[src/rtl/comp_mult_cfg_seq.sv]
// Register-file initiator that programs comp_mult_top and then polls it for completion.
// Optional poll timeout is compiled in with COMP_MULT_CFG_SEQ_TIMEOUT_EN.
module comp_mult_cfg_seq #(
  parameter int SYS_AW   = 16,
  parameter int REG_DW   = 32,
  parameter int RF_BADDR = 0,
  parameter int TO_W     = 16
) (
  input  logic              clk,
  input  logic              sw_rst,
  input  logic              start,
  input  logic [SYS_AW-1:0] op1_ba,
  input  logic [SYS_AW-1:0] op2_ba,
  input  logic [SYS_AW-1:0] res_ba,
  input  logic [REG_DW-1:0] nr_op,
  input  logic [TO_W-1:0]   to_limit,
  output logic              busy,
  output logic              done,
  output logic              timeout,
  output logic [SYS_AW-1:0] rf_addr,
  output logic              rf_wr,
  output logic [REG_DW-1:0] rf_cfg,
  input  logic [REG_DW-1:0] rf_sts
);

  typedef enum logic [2:0] {
    IDLE, WR_OP1, WR_OP2, WR_RES, WR_NR, WR_GO, SETTLE, POLL
  } state_t;

  localparam logic [SYS_AW-1:0] A_OP1 = SYS_AW'(RF_BADDR);
  localparam logic [SYS_AW-1:0] A_OP2 = SYS_AW'(RF_BADDR + 1);
  localparam logic [SYS_AW-1:0] A_RES = SYS_AW'(RF_BADDR + 2);
  localparam logic [SYS_AW-1:0] A_NR  = SYS_AW'(RF_BADDR + 3);
  localparam logic [SYS_AW-1:0] A_GO  = SYS_AW'(RF_BADDR + 4);

  state_t            r_state, w_state_nxt;
  logic [SYS_AW-1:0] r_op2, r_res;
  logic [REG_DW-1:0] r_nr;
  logic              r_armed, w_armed_nxt;
  logic [SYS_AW-1:0] w_addr_nxt;
  logic              w_wr_nxt, w_busy_nxt, w_done_nxt, w_to_nxt;
  logic [REG_DW-1:0] w_cfg_nxt;
  logic              w_accept, w_complete, w_hit;

  assign w_accept   = (r_state == IDLE) && start;
  assign w_complete = r_armed && rf_sts[0];

`ifdef COMP_MULT_CFG_SEQ_TIMEOUT_EN
  logic [TO_W-1:0] r_to, r_cnt, w_cnt_inc, w_cnt_nxt;

  // Saturating count of POLL cycles; limit 0 disables the timeout.
  assign w_cnt_inc = (&r_cnt) ? r_cnt : r_cnt + 1'b1;
  assign w_hit     = (r_to != '0) && (w_cnt_inc >= r_to);

  always_ff @(posedge clk) begin
    if (sw_rst) begin
      r_to  <= '0;
      r_cnt <= '0;
    end else begin
      if (w_accept) r_to <= to_limit;
      r_cnt <= w_cnt_nxt;
    end
  end

  always_comb begin
    w_cnt_nxt = r_cnt;
    if (w_accept)             w_cnt_nxt = '0;
    else if (r_state == POLL) w_cnt_nxt = w_cnt_inc;
  end
`else
  logic w_unused_to;
  assign w_hit       = 1'b0;
  assign w_unused_to = ^to_limit;
`endif

  logic w_unused_sts;
  assign w_unused_sts = ^rf_sts[REG_DW-1:1];

  // Next-cycle bus values are computed here and registered, so every output is a flop.
  always_comb begin
    w_state_nxt = r_state;
    w_addr_nxt  = '0;
    w_wr_nxt    = 1'b0;
    w_cfg_nxt   = '0;
    w_busy_nxt  = busy;
    w_done_nxt  = 1'b0;
    w_to_nxt    = 1'b0;
    w_armed_nxt = r_armed;
    case (r_state)
      IDLE: if (start) begin
        w_state_nxt = WR_OP1;
        w_addr_nxt  = A_OP1;
        w_wr_nxt    = 1'b1;
        w_cfg_nxt   = REG_DW'(op1_ba);
        w_busy_nxt  = 1'b1;
        w_armed_nxt = 1'b0;
      end
      WR_OP1: begin
        w_state_nxt = WR_OP2;
        w_addr_nxt  = A_OP2;
        w_wr_nxt    = 1'b1;
        w_cfg_nxt   = REG_DW'(r_op2);
      end
      WR_OP2: begin
        w_state_nxt = WR_RES;
        w_addr_nxt  = A_RES;
        w_wr_nxt    = 1'b1;
        w_cfg_nxt   = REG_DW'(r_res);
      end
      WR_RES: begin
        w_state_nxt = WR_NR;
        w_addr_nxt  = A_NR;
        w_wr_nxt    = 1'b1;
        w_cfg_nxt   = r_nr;
      end
      WR_NR: begin
        w_state_nxt = WR_GO;
        w_addr_nxt  = A_GO;
        w_wr_nxt    = 1'b1;
        w_cfg_nxt   = REG_DW'(1);
      end
      WR_GO: begin
        w_state_nxt = SETTLE;
        w_addr_nxt  = A_GO;
      end
      SETTLE: begin
        w_state_nxt = POLL;
        w_addr_nxt  = A_GO;
      end
      POLL: begin
        // Only a 0->1 transition of the status bit counts; completion beats timeout.
        if (w_complete) begin
          w_state_nxt = IDLE;
          w_done_nxt  = 1'b1;
          w_busy_nxt  = 1'b0;
          w_armed_nxt = 1'b0;
        end else if (w_hit) begin
          w_state_nxt = IDLE;
          w_to_nxt    = 1'b1;
          w_busy_nxt  = 1'b0;
          w_armed_nxt = 1'b0;
        end else begin
          w_addr_nxt  = A_GO;
          w_armed_nxt = r_armed | ~rf_sts[0];
        end
      end
      default: w_state_nxt = IDLE;
    endcase
  end

  always_ff @(posedge clk) begin
    if (sw_rst) begin
      r_state <= IDLE;
      r_op2   <= '0;
      r_res   <= '0;
      r_nr    <= '0;
      r_armed <= 1'b0;
      rf_addr <= '0;
      rf_wr   <= 1'b0;
      rf_cfg  <= '0;
      busy    <= 1'b0;
      done    <= 1'b0;
      timeout <= 1'b0;
    end else begin
      if (w_accept) begin
        r_op2 <= op2_ba;
        r_res <= res_ba;
        r_nr  <= nr_op;
      end
      r_state <= w_state_nxt;
      r_armed <= w_armed_nxt;
      rf_addr <= w_addr_nxt;
      rf_wr   <= w_wr_nxt;
      rf_cfg  <= w_cfg_nxt;
      busy    <= w_busy_nxt;
      done    <= w_done_nxt;
      timeout <= w_to_nxt;
    end
  end

endmodule

[config.mk]
export PLATFORM = ihp-sg13g2
export DESIGN_NAME = comp_mult_cfg_seq
export DESIGN_NICKNAME = d
export VERILOG_FILES = /design/src/rtl/comp_mult_cfg_seq.sv
export SDC_FILE = /design/constraint.sdc
export NUM_CORES = 1
export LEC_CHECK = 0
export BUFFER_PORTS_ARGS = -buffer_cell sg13g2_buf_2
export CORE_ASPECT_RATIO = 0.6
export CORE_MARGIN = 25
export CORE_UTILIZATION = 51
export DETAILED_ROUTE_END_ITERATION = 12
export PLACE_DENSITY = 0.85
export SLEW_MARGIN = 20
export SYNTH_ARGS = -nofsm -noshare
export SYNTH_HDL_FRONTEND = slang
export SYNTH_SLANG_ARGS = --single-unit
export TNS_END_PERCENT = 10
[constraint.sdc]
create_clock -name clk -period 0.9 [get_ports clk]
set_input_delay 0.09 -clock clk [delete_from_list [all_inputs] [get_ports clk]]
set_output_delay 0.09 -clock clk [all_outputs]
set_load 0.005 [all_outputs]
* Word-level counts from Yosys, hierarchy flattened *
Cells that the tools add are included.

cells by class
  equal/unequal tests = 9
  mux-type cells = 16
  bitwise operators = 3
  reductions and logical operators = 10

operators by type and width
  operator                                                               count
  32-bit one-hot mux with 5 select lines                                 1
  16-bit one-hot mux with 6 select lines                                 1
  3-bit one-hot mux with 8 select lines                                  1
  16-bit 2-to-1 mux                                                      1
  3-bit equality test, second input constant                             4
  3-bit 2-to-1 mux                                                       3
  3-bit by 2-bit equality test with 1-bit output, second input constant  2
  1-bit 2-to-1 mux                                                       6
  1-bit one-hot mux with 2 select lines                                  3
  2-bit inequality test, second input constant                           2
  2-bit AND reduction                                                    2
  4-bit OR reduction                                                     1
  3-bit by 1-bit equality test with 1-bit output, second input constant  1
  3-bit zero test                                                        1
  3-bit AND reduction                                                    1
  3-bit OR reduction                                                     1
  1-bit logical AND                                                      2
  1-bit inverter                                                         2
  2-bit nonzero test                                                     1
  2-bit OR reduction                                                     1
  1-bit OR                                                               1

word-level totals
  bits in registers = 119
  bits of input ports = 131
  output and inout port bits = 52
  word-level logic and storage cells = 48

* Logic depth before layout (Yosys ltp) *
Gate-level depths: netlist (run 1).

  depth in word-level cells = 4
  depth in mapped cells = 7
  gate-level depth less buffers = 3

* Least setup slack after synthesis (run 1) *
No wires, ideal clock.

  path kind = flip-flop to flip-flop
  start = reg r_state[1]
  end = reg r_op2[10]
  library setup time = 0.126 ns
  data arrival time = 0.734 ns
  data required time = 0.774 ns
  slack = 0.040 ns
  cell stages (with the launch flop) = 8
  path buffers = 4
  period minus slack after synthesis = 0.860 ns
  cells stage by stage = dfrbpq_1 -> buf_8 -> or2_1 -> buf_4 -> buf_8 -> buf_8 -> o21ai_1 -> a21oi_1

on the way
  cells in the longest elaborated chain, start to end = 2

RTL lines
  element                 RTL line  text
  from (decl)             36        state_t r_state, w_state_nxt;
  from (signal assigned)  170       r_state <= w_state_nxt;
  3-bit zero test         45        assign w_accept = (r_state == IDLE) && start;
  1-bit logical AND       45
  to (signal assigned)    166       r_op2 <= op2_ba;
  to (decl)               37        logic [SYS_AW-1:0] r_op2, r_res;

Every way passes these cells.
A chain may end at the register's enable or synchronous reset.

* Worst setup path after layout (run 1) *
  start = reg r_state[0]
  end = reg r_res[11]

on the way
  cells in the longest elaborated chain, start to end = 2

RTL lines
  element               RTL line  text
  3-bit zero test       45
  1-bit logical AND     45
  to (signal assigned)  167       r_res <= res_ba;
  to (decl)             37

Every way passes these cells.

==> metrics, run 1 <==
status finished, violations left; failing checks max-fanout violations, negative setup slack; vias in the first global route between 5,000 and 6,000; Final Util 0.843; Clk Latency, worst-skew pair 0.30 ns; P&R area growth vs syn 57.5%; layout cell share with drive strength beyond 1 0.275; diode count 0; final instance area 0.0142 sq mm; CTS H-tree lvls 4; clk_skew 0.00641 ns; CTS tree done; Leakage 0.323 uW; clk buf depth 2; Metal2 layer usage reported by global route 0.249; RSZ-0062 raised after global routing yes; maximum VDD drop 16.2 mV; drt pass-1 iters 5; Syn. warnings 1; pwr/cell area about 930 mW/mm^2; PortBufs about 120; CTS buffer count 17; largest net degree at the start of global routing 17; Fin Setup TNS -3.57 ns; master of the slowest instance on the critical path dfrbpq_2; Core ar. between 0.015 and 0.02 sq mm; Die W about 220 um; Vias approximately 5,200; Worst Hold Class in -> reg; fmax 983 MHz; crit path cell chain nor2_2 > buf_2 > buf_1 > nand3_1 > a21oi_1; Die Y 153 um; Max Cap Viol 0; DRC viols 0; Worst-Margin Slew 0.187 ns; TritonCTS sink count roughly 110; WP data arrival between 1 and 1.5 ns; Clock transition at path regs ~0.030 ns; post-synthesis sequential area ratio 0.578; number of tapcells 0; Critical Path End Type flip-flop; Final Max Tran Viols 0; GRT Metal3 Usage 0.147; Total GRT Usage 0.0973; Pwr Total approximately 13,000 uW; drt first-iter violations ~550; critical path class reg -> reg; synthesized area per cell about 18 sq um; Via density just under 6; busiest layer in global routing Metal2; WL final 26.7 mm; Finish-stage setup viols 88; Cells after Synth 500; wire per inst around 30 um; normalized max-slew margin 0.925; pins over their fanout limit 1; CTS Root Cell buf_8; RD Place Congestion 0.558; CP startpoint kind flip-flop; initial cell density of the core 0.535; Distinct cells, synth 26; hpwl dp 17.8 mm; WP buf/inv 2; first-pass GRT wire length between 30 and 40 mm; Final nets between 1,000 and 1,500; Place WS -0.165 ns; dpl cell area between 0.01 and 0.015 sq mm; Die Area roughly 0.034 sq mm; Period minus WS final just over 1 ns; gr ovfl total 0; post-route clock period utilization 1.13; crit path max fanout 7; initial antenna violation count 0; # rows 26; Req. time, crit path 1.05 ns; CP max stage delay between 0.2 and 0.25 ns; GRT Metal4 Usage 0.00401; Fin. Hold Viols 0; DRT antenna net count 0; Netlist Area Pre-Place approximately 0.0090 sq mm; worst setup margin -0.118 ns; # IOs 183; Yosys reg bits approximately 110; CP top delay family simple AND/OR/NAND/NOR gates
-- cell usage in the layout (no fill, tap or decap), types with 6 or more instances in the layout --
| master | synthesis | layout |
|---|---|---|
| a221oi_1 | 15 | 15 |
| buf_4 | 6 | 7 |
| nand2_1 | 17 | 15 |
| buf_2 | 19 | 141 |
| a21oi_2 | 0 | 16 |
| nand3_1 | 65 | 65 |
| tielo | 1 | 14 |
| dlygate4sd3_1 | 0 | 75 |
| buf_1 | 31 | 44 |
| buf_8 | 10 | 40 |
| and2_1 | 33 | 32 |
| o21ai_1 | 66 | 66 |
| dfrbpq_1 | 106 | 103 |
| a21oi_1 | 99 | 83 |
| inv_1 | 0 | 6 |
| buf_16 | 0 | 22 |
| tiehi | 1 | 106 |
-- metrics by stage --
| step | hold WS [ns] | instances |
|---|---|---|
| 2_1_floorplan | 0.199 | 618 |
| 3_3_place_gp | 0.261 | 767 |
| 3_5_place_dp | 0.264 | 768 |
| 4_1_cts | 0.0000974 | 879 |
| 5_1_grt | 0.00731 | 887 |
| 6_report | 0.0166 | 887 |
-- kinds of logic after synthesis --
family                 Yosys count  synth area share
and+or+nand+nor                142             0.143
muxes                            2           0.00404
buffers and inverters           67            0.0810
other                            2           0.00162
AOI/OAI and AO/OA              181             0.192
DFF                            106             0.578
-- sequential cells by signal, indices dropped and copies added, names as in the netlist --
signal and flops:
r_state 3, rf_wr 1, done 1, r_armed 1, busy 1, r_nr 32
rf_addr 3, rf_cfg 32, r_op2 16, r_res 16
-- synth_stat cells --
master,number,area (sq um)
tielo,1,7.26
buf_4,6,87.1
dfrbpq_1,106,5190
nor2_2,2,21.8
a21o_1,1,12.7
or3_1,1,12.7
nand2_1,17,123
tiehi,1,7.26
inv_2,1,7.26
nor3_1,5,45.4
o21ai_1,66,599
mux2_1,2,36.3
a21oi_1,99,898
nand2b_1,3,27.2
and4_1,1,14.5
or2_1,2,18.1
buf_1,31,225
nand3_1,65,590
nor2_1,4,29.0
nor3_2,3,49.0
nor4_1,1,10.9
a221oi_1,15,218
buf_8,10,236
and2_1,33,299
buf_2,19,172
nor2b_1,5,45.4
-- repair_timing --
| action | in CTS | in global routing |
|---|---|---|
| endpoints found under the hold margin | 72 | 3 |
| gates cloned | 0 | 0 |
| pin swaps | 64 | 54 |
| gates resized for setup | 40 | 48 |
| setup endpoints to repair | 91 | 100 |
| hold buffers | 72 | 3 |
| setup buffers | 18 | 5 |
-- cell type report --
cell class | count | area (sq um)
sequential | 106 | 5200
clock inverter | 6 | 32.7
inverter | 1 | 10.9
multi-input combinational | 325 | 3180
timing repair buffer | 312 | 4120
tie | 120 | 871
fill | 536 | 2640
clock buffer | 17 | 749
-- worst min-delay path: stages --
cell and delay, ns:
buf_2 0.06, nand2_1 0.04, a221oi_1 0.08
-- path summary, 6_finish.rpt --
check,startpoint,to,slack (ns),depth (start not counted)
worst max-delay path,r_state[0],r_res[11],-0.12,5
worst min-delay path,op1_ba[8],rf_cfg[8],0.02,3
worst max register to register,r_state[0],r_res[11],-0.12,5
worst min register to register,r_nr[27],rf_cfg[27],0.27,1
-- report_power, final --
group          switching, uW  internal [uW]
combinational           1020           1180
sequential               125           6810
clock                   1390           2680
-- layer usage --
layer / vias to the layer above / part of all wire / wire length (um)
Metal1: 2497 / - / -
Metal5: - / 0.0022 / 59
Metal2: 2423 / 0.53 / 14000
Metal4: 6 / 0.063 / 1690
Metal3: 273 / 0.41 / 10900
(Power assumes the default switching activity.)
==> run 2, diff against run 1 <==
- SLEW_MARGIN: 20 -> 40
- clock period: 0.9 -> 1.1 ns (I/O delays scaled with it)
==> run 2 against run 1 <==
The flow finishes with violations (max-fanout violations). Register-to-register slack better by 0.21 ns. Via count down 10%. Hold slack worse by 0.0098 ns. Clock power down 19%. Largest cell class unchanged. Combinational power down 44%. Final cell count down 5.1%. Critical path depth up 1. Global-route usage down 0.92 points. Maximum frequency up 0.94%.
==> metrics, run 2 (synthesis gave the netlist of run 1 again) <==
status finished, violations left; failing checks max-fanout violations; Die Area around 0.034 sq mm; CTS buffer count 17; combinational share of power 0.122; layout cell share with drive strength beyond 1 0.221; placed instance count between 700 and 800; Largest regs r_nr (32), rf_cfg (32); GRT Metal3 Usage 0.142; gr ovfl total 0; vias in the first global route ~4,800; hpwl dp between 15 and 20 mm; clk buf depth 2; Max Cap Viol 0; pwr/cell area about 800 mW/mm^2; Core ar. about 0.017 sq mm; drt pass-1 iters 4; RD Place Congestion 0.559; master of the slowest instance on the critical path dfrbpq_2; Total GRT Usage 0.0881; WP data arrival approximately 1.2 ns; fmax 992 MHz; Fillers around 670; routed wl Metal3 ~10 mm; Die W about 220 um; Clk Latency, worst-skew pair ~0.3 ns; WL final approximately 23 mm; diode count 0; Via density about 5.5; switching part of the total 0.185; Leakage between 0.3 and 0.4 uW; GRT Metal4 Usage 0.000129; CP startpoint kind flip-flop; Period minus WS final between 1 and 1.5 ns; Metal2 layer usage reported by global route 0.218; number of tapcells 0; WP buf/inv 3; clk_skew slightly below 0.009 ns; CP max stage delay 0.21 ns; CTS Root Cell buf_8; wire per inst roughly 27 um; Fin. Hold Viols 0; internal power between 8000 and 9000 uW; CTS H-tree lvls 4; pins over their fanout limit 1; CTS tree done; Finish-stage setup viols 0; initial antenna violation count 0; normalized max-slew margin 0.925; Metal2 wire length around 12 mm; Req. time, crit path 1.28 ns; initial cell density of the core 0.535; Final Util 0.765; Critical Path End Type flip-flop; most frequent cells in the layout 145 x buf_2, 106 x tiehi, 103 x dfrbpq_1; P&R area growth vs syn 43.0%; largest net degree at the start of global routing 17; Final nets roughly 970; Final Max Tran Viols 0; first-pass GRT wire length between 30 and 40 mm; commonest non-fill, non-tap cell in the layout buf_2; DRC viols 0; Worst-Margin Slew 0.187 ns; # IOs around 180; drt first-iter violations about 370; maximum VDD drop roughly 13 mV; worst reg-to-reg setup slack about 0.092 ns; Metal4 WL ~750 um; share of power burned in registers 0.554; Worst Hold Class in -> reg; busiest layer in global routing Metal2; switching pwr approximately 1900 uW; crit path max fanout 8; Vias 4,669; Die Y around 150 um; clock power share 0.324; TritonCTS sink count 106; Finished Layout Cells 842; PortBufs about 120; post-route clock period utilization 0.917; DRT antenna net count 0; critical path class reg -> reg; crit path cell chain buf_1 > or2_1 > nor2_2 > buf_8 > buf_2 > and2_1; final instance area ~0.013 sq mm; # rows 26; dpl cell area 0.0110 sq mm; Clock transition at path regs approximately 0.030 ns; CP top delay family simple AND/OR/NAND/NOR gates
## run 2: changes by cell type in the layout (fill, tap and decap cells not counted), sizes merged
| cell | change |
|---|---|
| dlygate4sd3 | -13 |
| buf | -32 |
## run 2: metrics by stage
stage          setup slack (ns)  power, uW  hold WS, ns  TNS, ns
5_1_grt                 -0.0112      10500      0.00425  -0.0112
3_5_place_dp            0.00765       6750        0.263        0
3_3_place_gp             0.0613       6700        0.261        0
6_report                 0.0917      10200      0.00681        0
4_1_cts                  0.0209      10200   0.00000655        0
2_1_floorplan             0.240       6360        0.219        0
## run 2: worst paths after layout
kind         cells after the start    endpoint       start
max                              6  rf_cfg[23]  r_state[2]
min reg2reg                      1  rf_cfg[27]    r_nr[27]
min                              3     r_nr[0]    nr_op[0]
max reg2reg                      6  rf_cfg[23]  r_state[2]
## run 2: tightest hold or removal path, stage by stage
cell,delay [ns]
buf_2,0.06
nand3_1,0.04
a21oi_1,0.06
## run 2: layer usage
layer,share of wire,vias to the layer above
Metal2,0.53,2136
Metal1,-,2402
Metal3,0.44,131
Metal4,0.033,0
Metal5,0,-
## run 2: layout make-up
type / instances / area, sq um / area share
Clock inverter: 6 / 32.7 / 0.00254
Sequential cell: 106 / 5200 / 0.405
Multi-Input combinational cell: 325 / 3060 / 0.238
Inverter: 1 / 7.26 / 0.000565
Clock buffer: 17 / 749 / 0.0583
Timing Repair Buffer: 267 / 2920 / 0.228
Tie cell: 120 / 871 / 0.0678
## run 2: timing repair
action,in CTS,in global routing
gates cloned,0,0
pin swaps,1,0
hold buffers,60,2
endpoints found under the hold margin,60,2
resized for setup,2,11
setup endpoints to repair,3,38
setup buffers,0,0
## run 2: power groups by stage
stage                     Combinational, uW  Clock (uW)  Sequential, uW
after global placement                 1010           0            5690
after global routing                   1360        3510            5680
final                                  1240        3310            5660
after CTS                              1200        3340            5650
after floorplan                         689           0            5670
after detailed placement               1050           0            5700
==> run 3, diff against run 2 <==
- CORE_UTILIZATION: 51 -> 40
- PLACE_DENSITY: 0.85 -> 0.7
==> run 3 against run 2 <==
Clock skew fell by 0.0033 ns. The flow still finishes with violations (max-fanout violations). First-iteration DRC count fell by 21%. Critical path type unchanged. Critical path depth unchanged. Clock-buffer cell count did not move. Sequential power hardly changed. Die area grew 20%. Utilization shrank 18 points. Hold slack better by 0.0030 ns. Global-route usage fell by 1.4 points. Sequential cell count did not move. Largest cell class unchanged. Critical endpoint is now r_nr[31].
==> metrics, run 3 (synthesis gave the netlist of run 1 again) <==
Worst-Margin Slew approximately 0.20 ns; CTS tree done; Die Y between 150 and 200 um; Leakage approximately 0.65 uW; status finished, violations left; Vias around 4,500; initial antenna violation count 0; Total GRT Usage 0.0739; DRC viols 0; Die W around 240 um; gr ovfl total 0; Hold Path Depth 3; Finish-stage setup viols 0; drt pass-1 iters 4; Worst Hold Class in -> reg; Finished Layout Cells 840; P&R area growth vs syn 42.5%; maximum VDD drop 11.3 mV; Worst Hold End r_res[5]; Final nets slightly below 1,000; failing checks max-fanout violations; commonest non-fill, non-tap cell in the layout buf_2; Multi-input gate area just over 0.003 sq mm; r2r startpoint r_state[0]; register area roughly 0.0052 sq mm; initial cell density of the core 0.411; wire per inst 26.5 um; clk_skew approximately 0.0054 ns; pins over their fanout limit 1; largest net degree at the start of global routing 17; Req. time, crit path roughly 1.3 ns; RD Place Congestion approximately 0.56; pwr/cell area between 700 and 800 mW/mm^2; post-route clock period utilization 0.957; internal power around 8300 uW; PortBufs between 100 and 150; postcts setup bufs 0; # IOs ~180; Fin. Hold Viols 0; placed instance count about 760; first-pass GRT wire length roughly 34 mm; cells on worst reg2reg path 6; layout cell share with drive strength beyond 1 0.219; drt first-iter violations between 200 and 300; Via density approximately 5.3; RSZ-0062 raised after global routing yes; Critical Path End Type flip-flop; switching pwr 1890 uW; Final Util 0.585; clock power share 0.325; Largest regs r_nr (32), rf_cfg (32); DRT antenna net count 0; diode count 0; combinational share of power 0.122; CTS Root Cell buf_8; Core ar. ~0.022 sq mm; Pwr Total 10,200 uW; CTS H-tree lvls 4; clk buf depth 2; normalized max-slew margin 0.921; switching part of the total 0.185; Fillers about 1,200; share of power burned in registers 0.553; final instance area roughly 0.013 sq mm; crit path max fanout 8; r2r endpoint r_nr[31]; hpwl dp 17.7 mm; CTS buffer count 17; dpl cell area 0.0110 sq mm; most frequent cells in the layout 145 x buf_2, 106 x dfrbpq_1, 106 x tiehi; Clock transition at path regs approximately 0.030 ns; Clk Latency, worst-skew pair 0.30 ns; worst reg-to-reg setup slack about 0.048 ns; Period minus WS final roughly 1.1 ns; CP startpoint kind flip-flop; number of tapcells 0; fmax about 950 MHz; Die Area 0.0404 sq mm; Fin Setup TNS 0 ns; WP data arrival ~1.2 ns; TritonCTS sink count about 110; vias in the first global route approximately 4,800; WL final 22.2 mm; # rows 30; critical path class reg -> reg; Max Cap Viol 0; Final Max Tran Viols 0; worst min-delay path startpoint res_ba[5]
## run 3: worst max path at each step
| stage | start | end | slack [ns] | depth (start not counted) |
|---|---|---|---|---|
| global placement | start | r_nr[6] | 0.06 | 6 |
| CTS | r_state[2] | r_res[9] | 0.004 | 5 |
| finish | r_state[0] | r_nr[31] | 0.05 | 6 |
| global route | r_state[0] | r_nr[16] | -0.01 | 6 |
| detailed placement | start | r_res[9] | 0.02 | 6 |
| floorplan | r_state[1] | r_op2[10] | 0.24 | 7 |
## run 3: power groups by stage
stage               Clock (uW)  Combinational, uW  Sequential, uW
floorplan                    0                689            5670
global route              3520               1390            5670
detailed placement           0               1090            5700
CTS                       3370               1220            5650
finish                    3320               1250            5650
global placement             0               1060            5680
## run 3: layout make-up
class	count	area share
Tie cell	120	0.0680
Multi-Input combinational cell	325	0.239
Clock buffer	17	0.0585
Clock inverter	6	0.00255
Inverter	1	0.000567
Sequential cell	106	0.406
Timing Repair Buffer	265	0.226
## run 3: critical path: stages, from the launching register on
cell and delay [ns]:
dfrbpq_1 0.20, buf_8 0.10, nor2_2 0.12, buf_2 0.17, buf_1 0.15, nand3_1 0.11, a21oi_1 0.09
## run 3: timing repair
action | 4_1_cts | 5_1_grt
resized for setup | 0 | 13
endpoints found under the setup margin | 0 | 52
hold buffers | 57 | 2
hold endpoints to repair | 57 | 2
## run 3: per-layer routing
metal	routed length, um	vias up	GRT usage	share of wire
Metal5	0	-	0	0
Metal4	320	0	0.00127	0.014
Metal3	10100	75	0.123	0.46
Metal2	11800	1980	0.176	0.53
Metal1	-	2398	-	-
## run 3: stage by stage
| step | worst slack, ns | hold slack, ns |
|---|---|---|
| after floorplan | 0.240 | 0.219 |
| after global placement | 0.0581 | 0.264 |
| after detailed placement | 0.0184 | 0.265 |
| after CTS | 0.00418 | 0.000499 |
| after global routing | -0.0118 | 0.00112 |
| final | 0.0477 | 0.00977 |
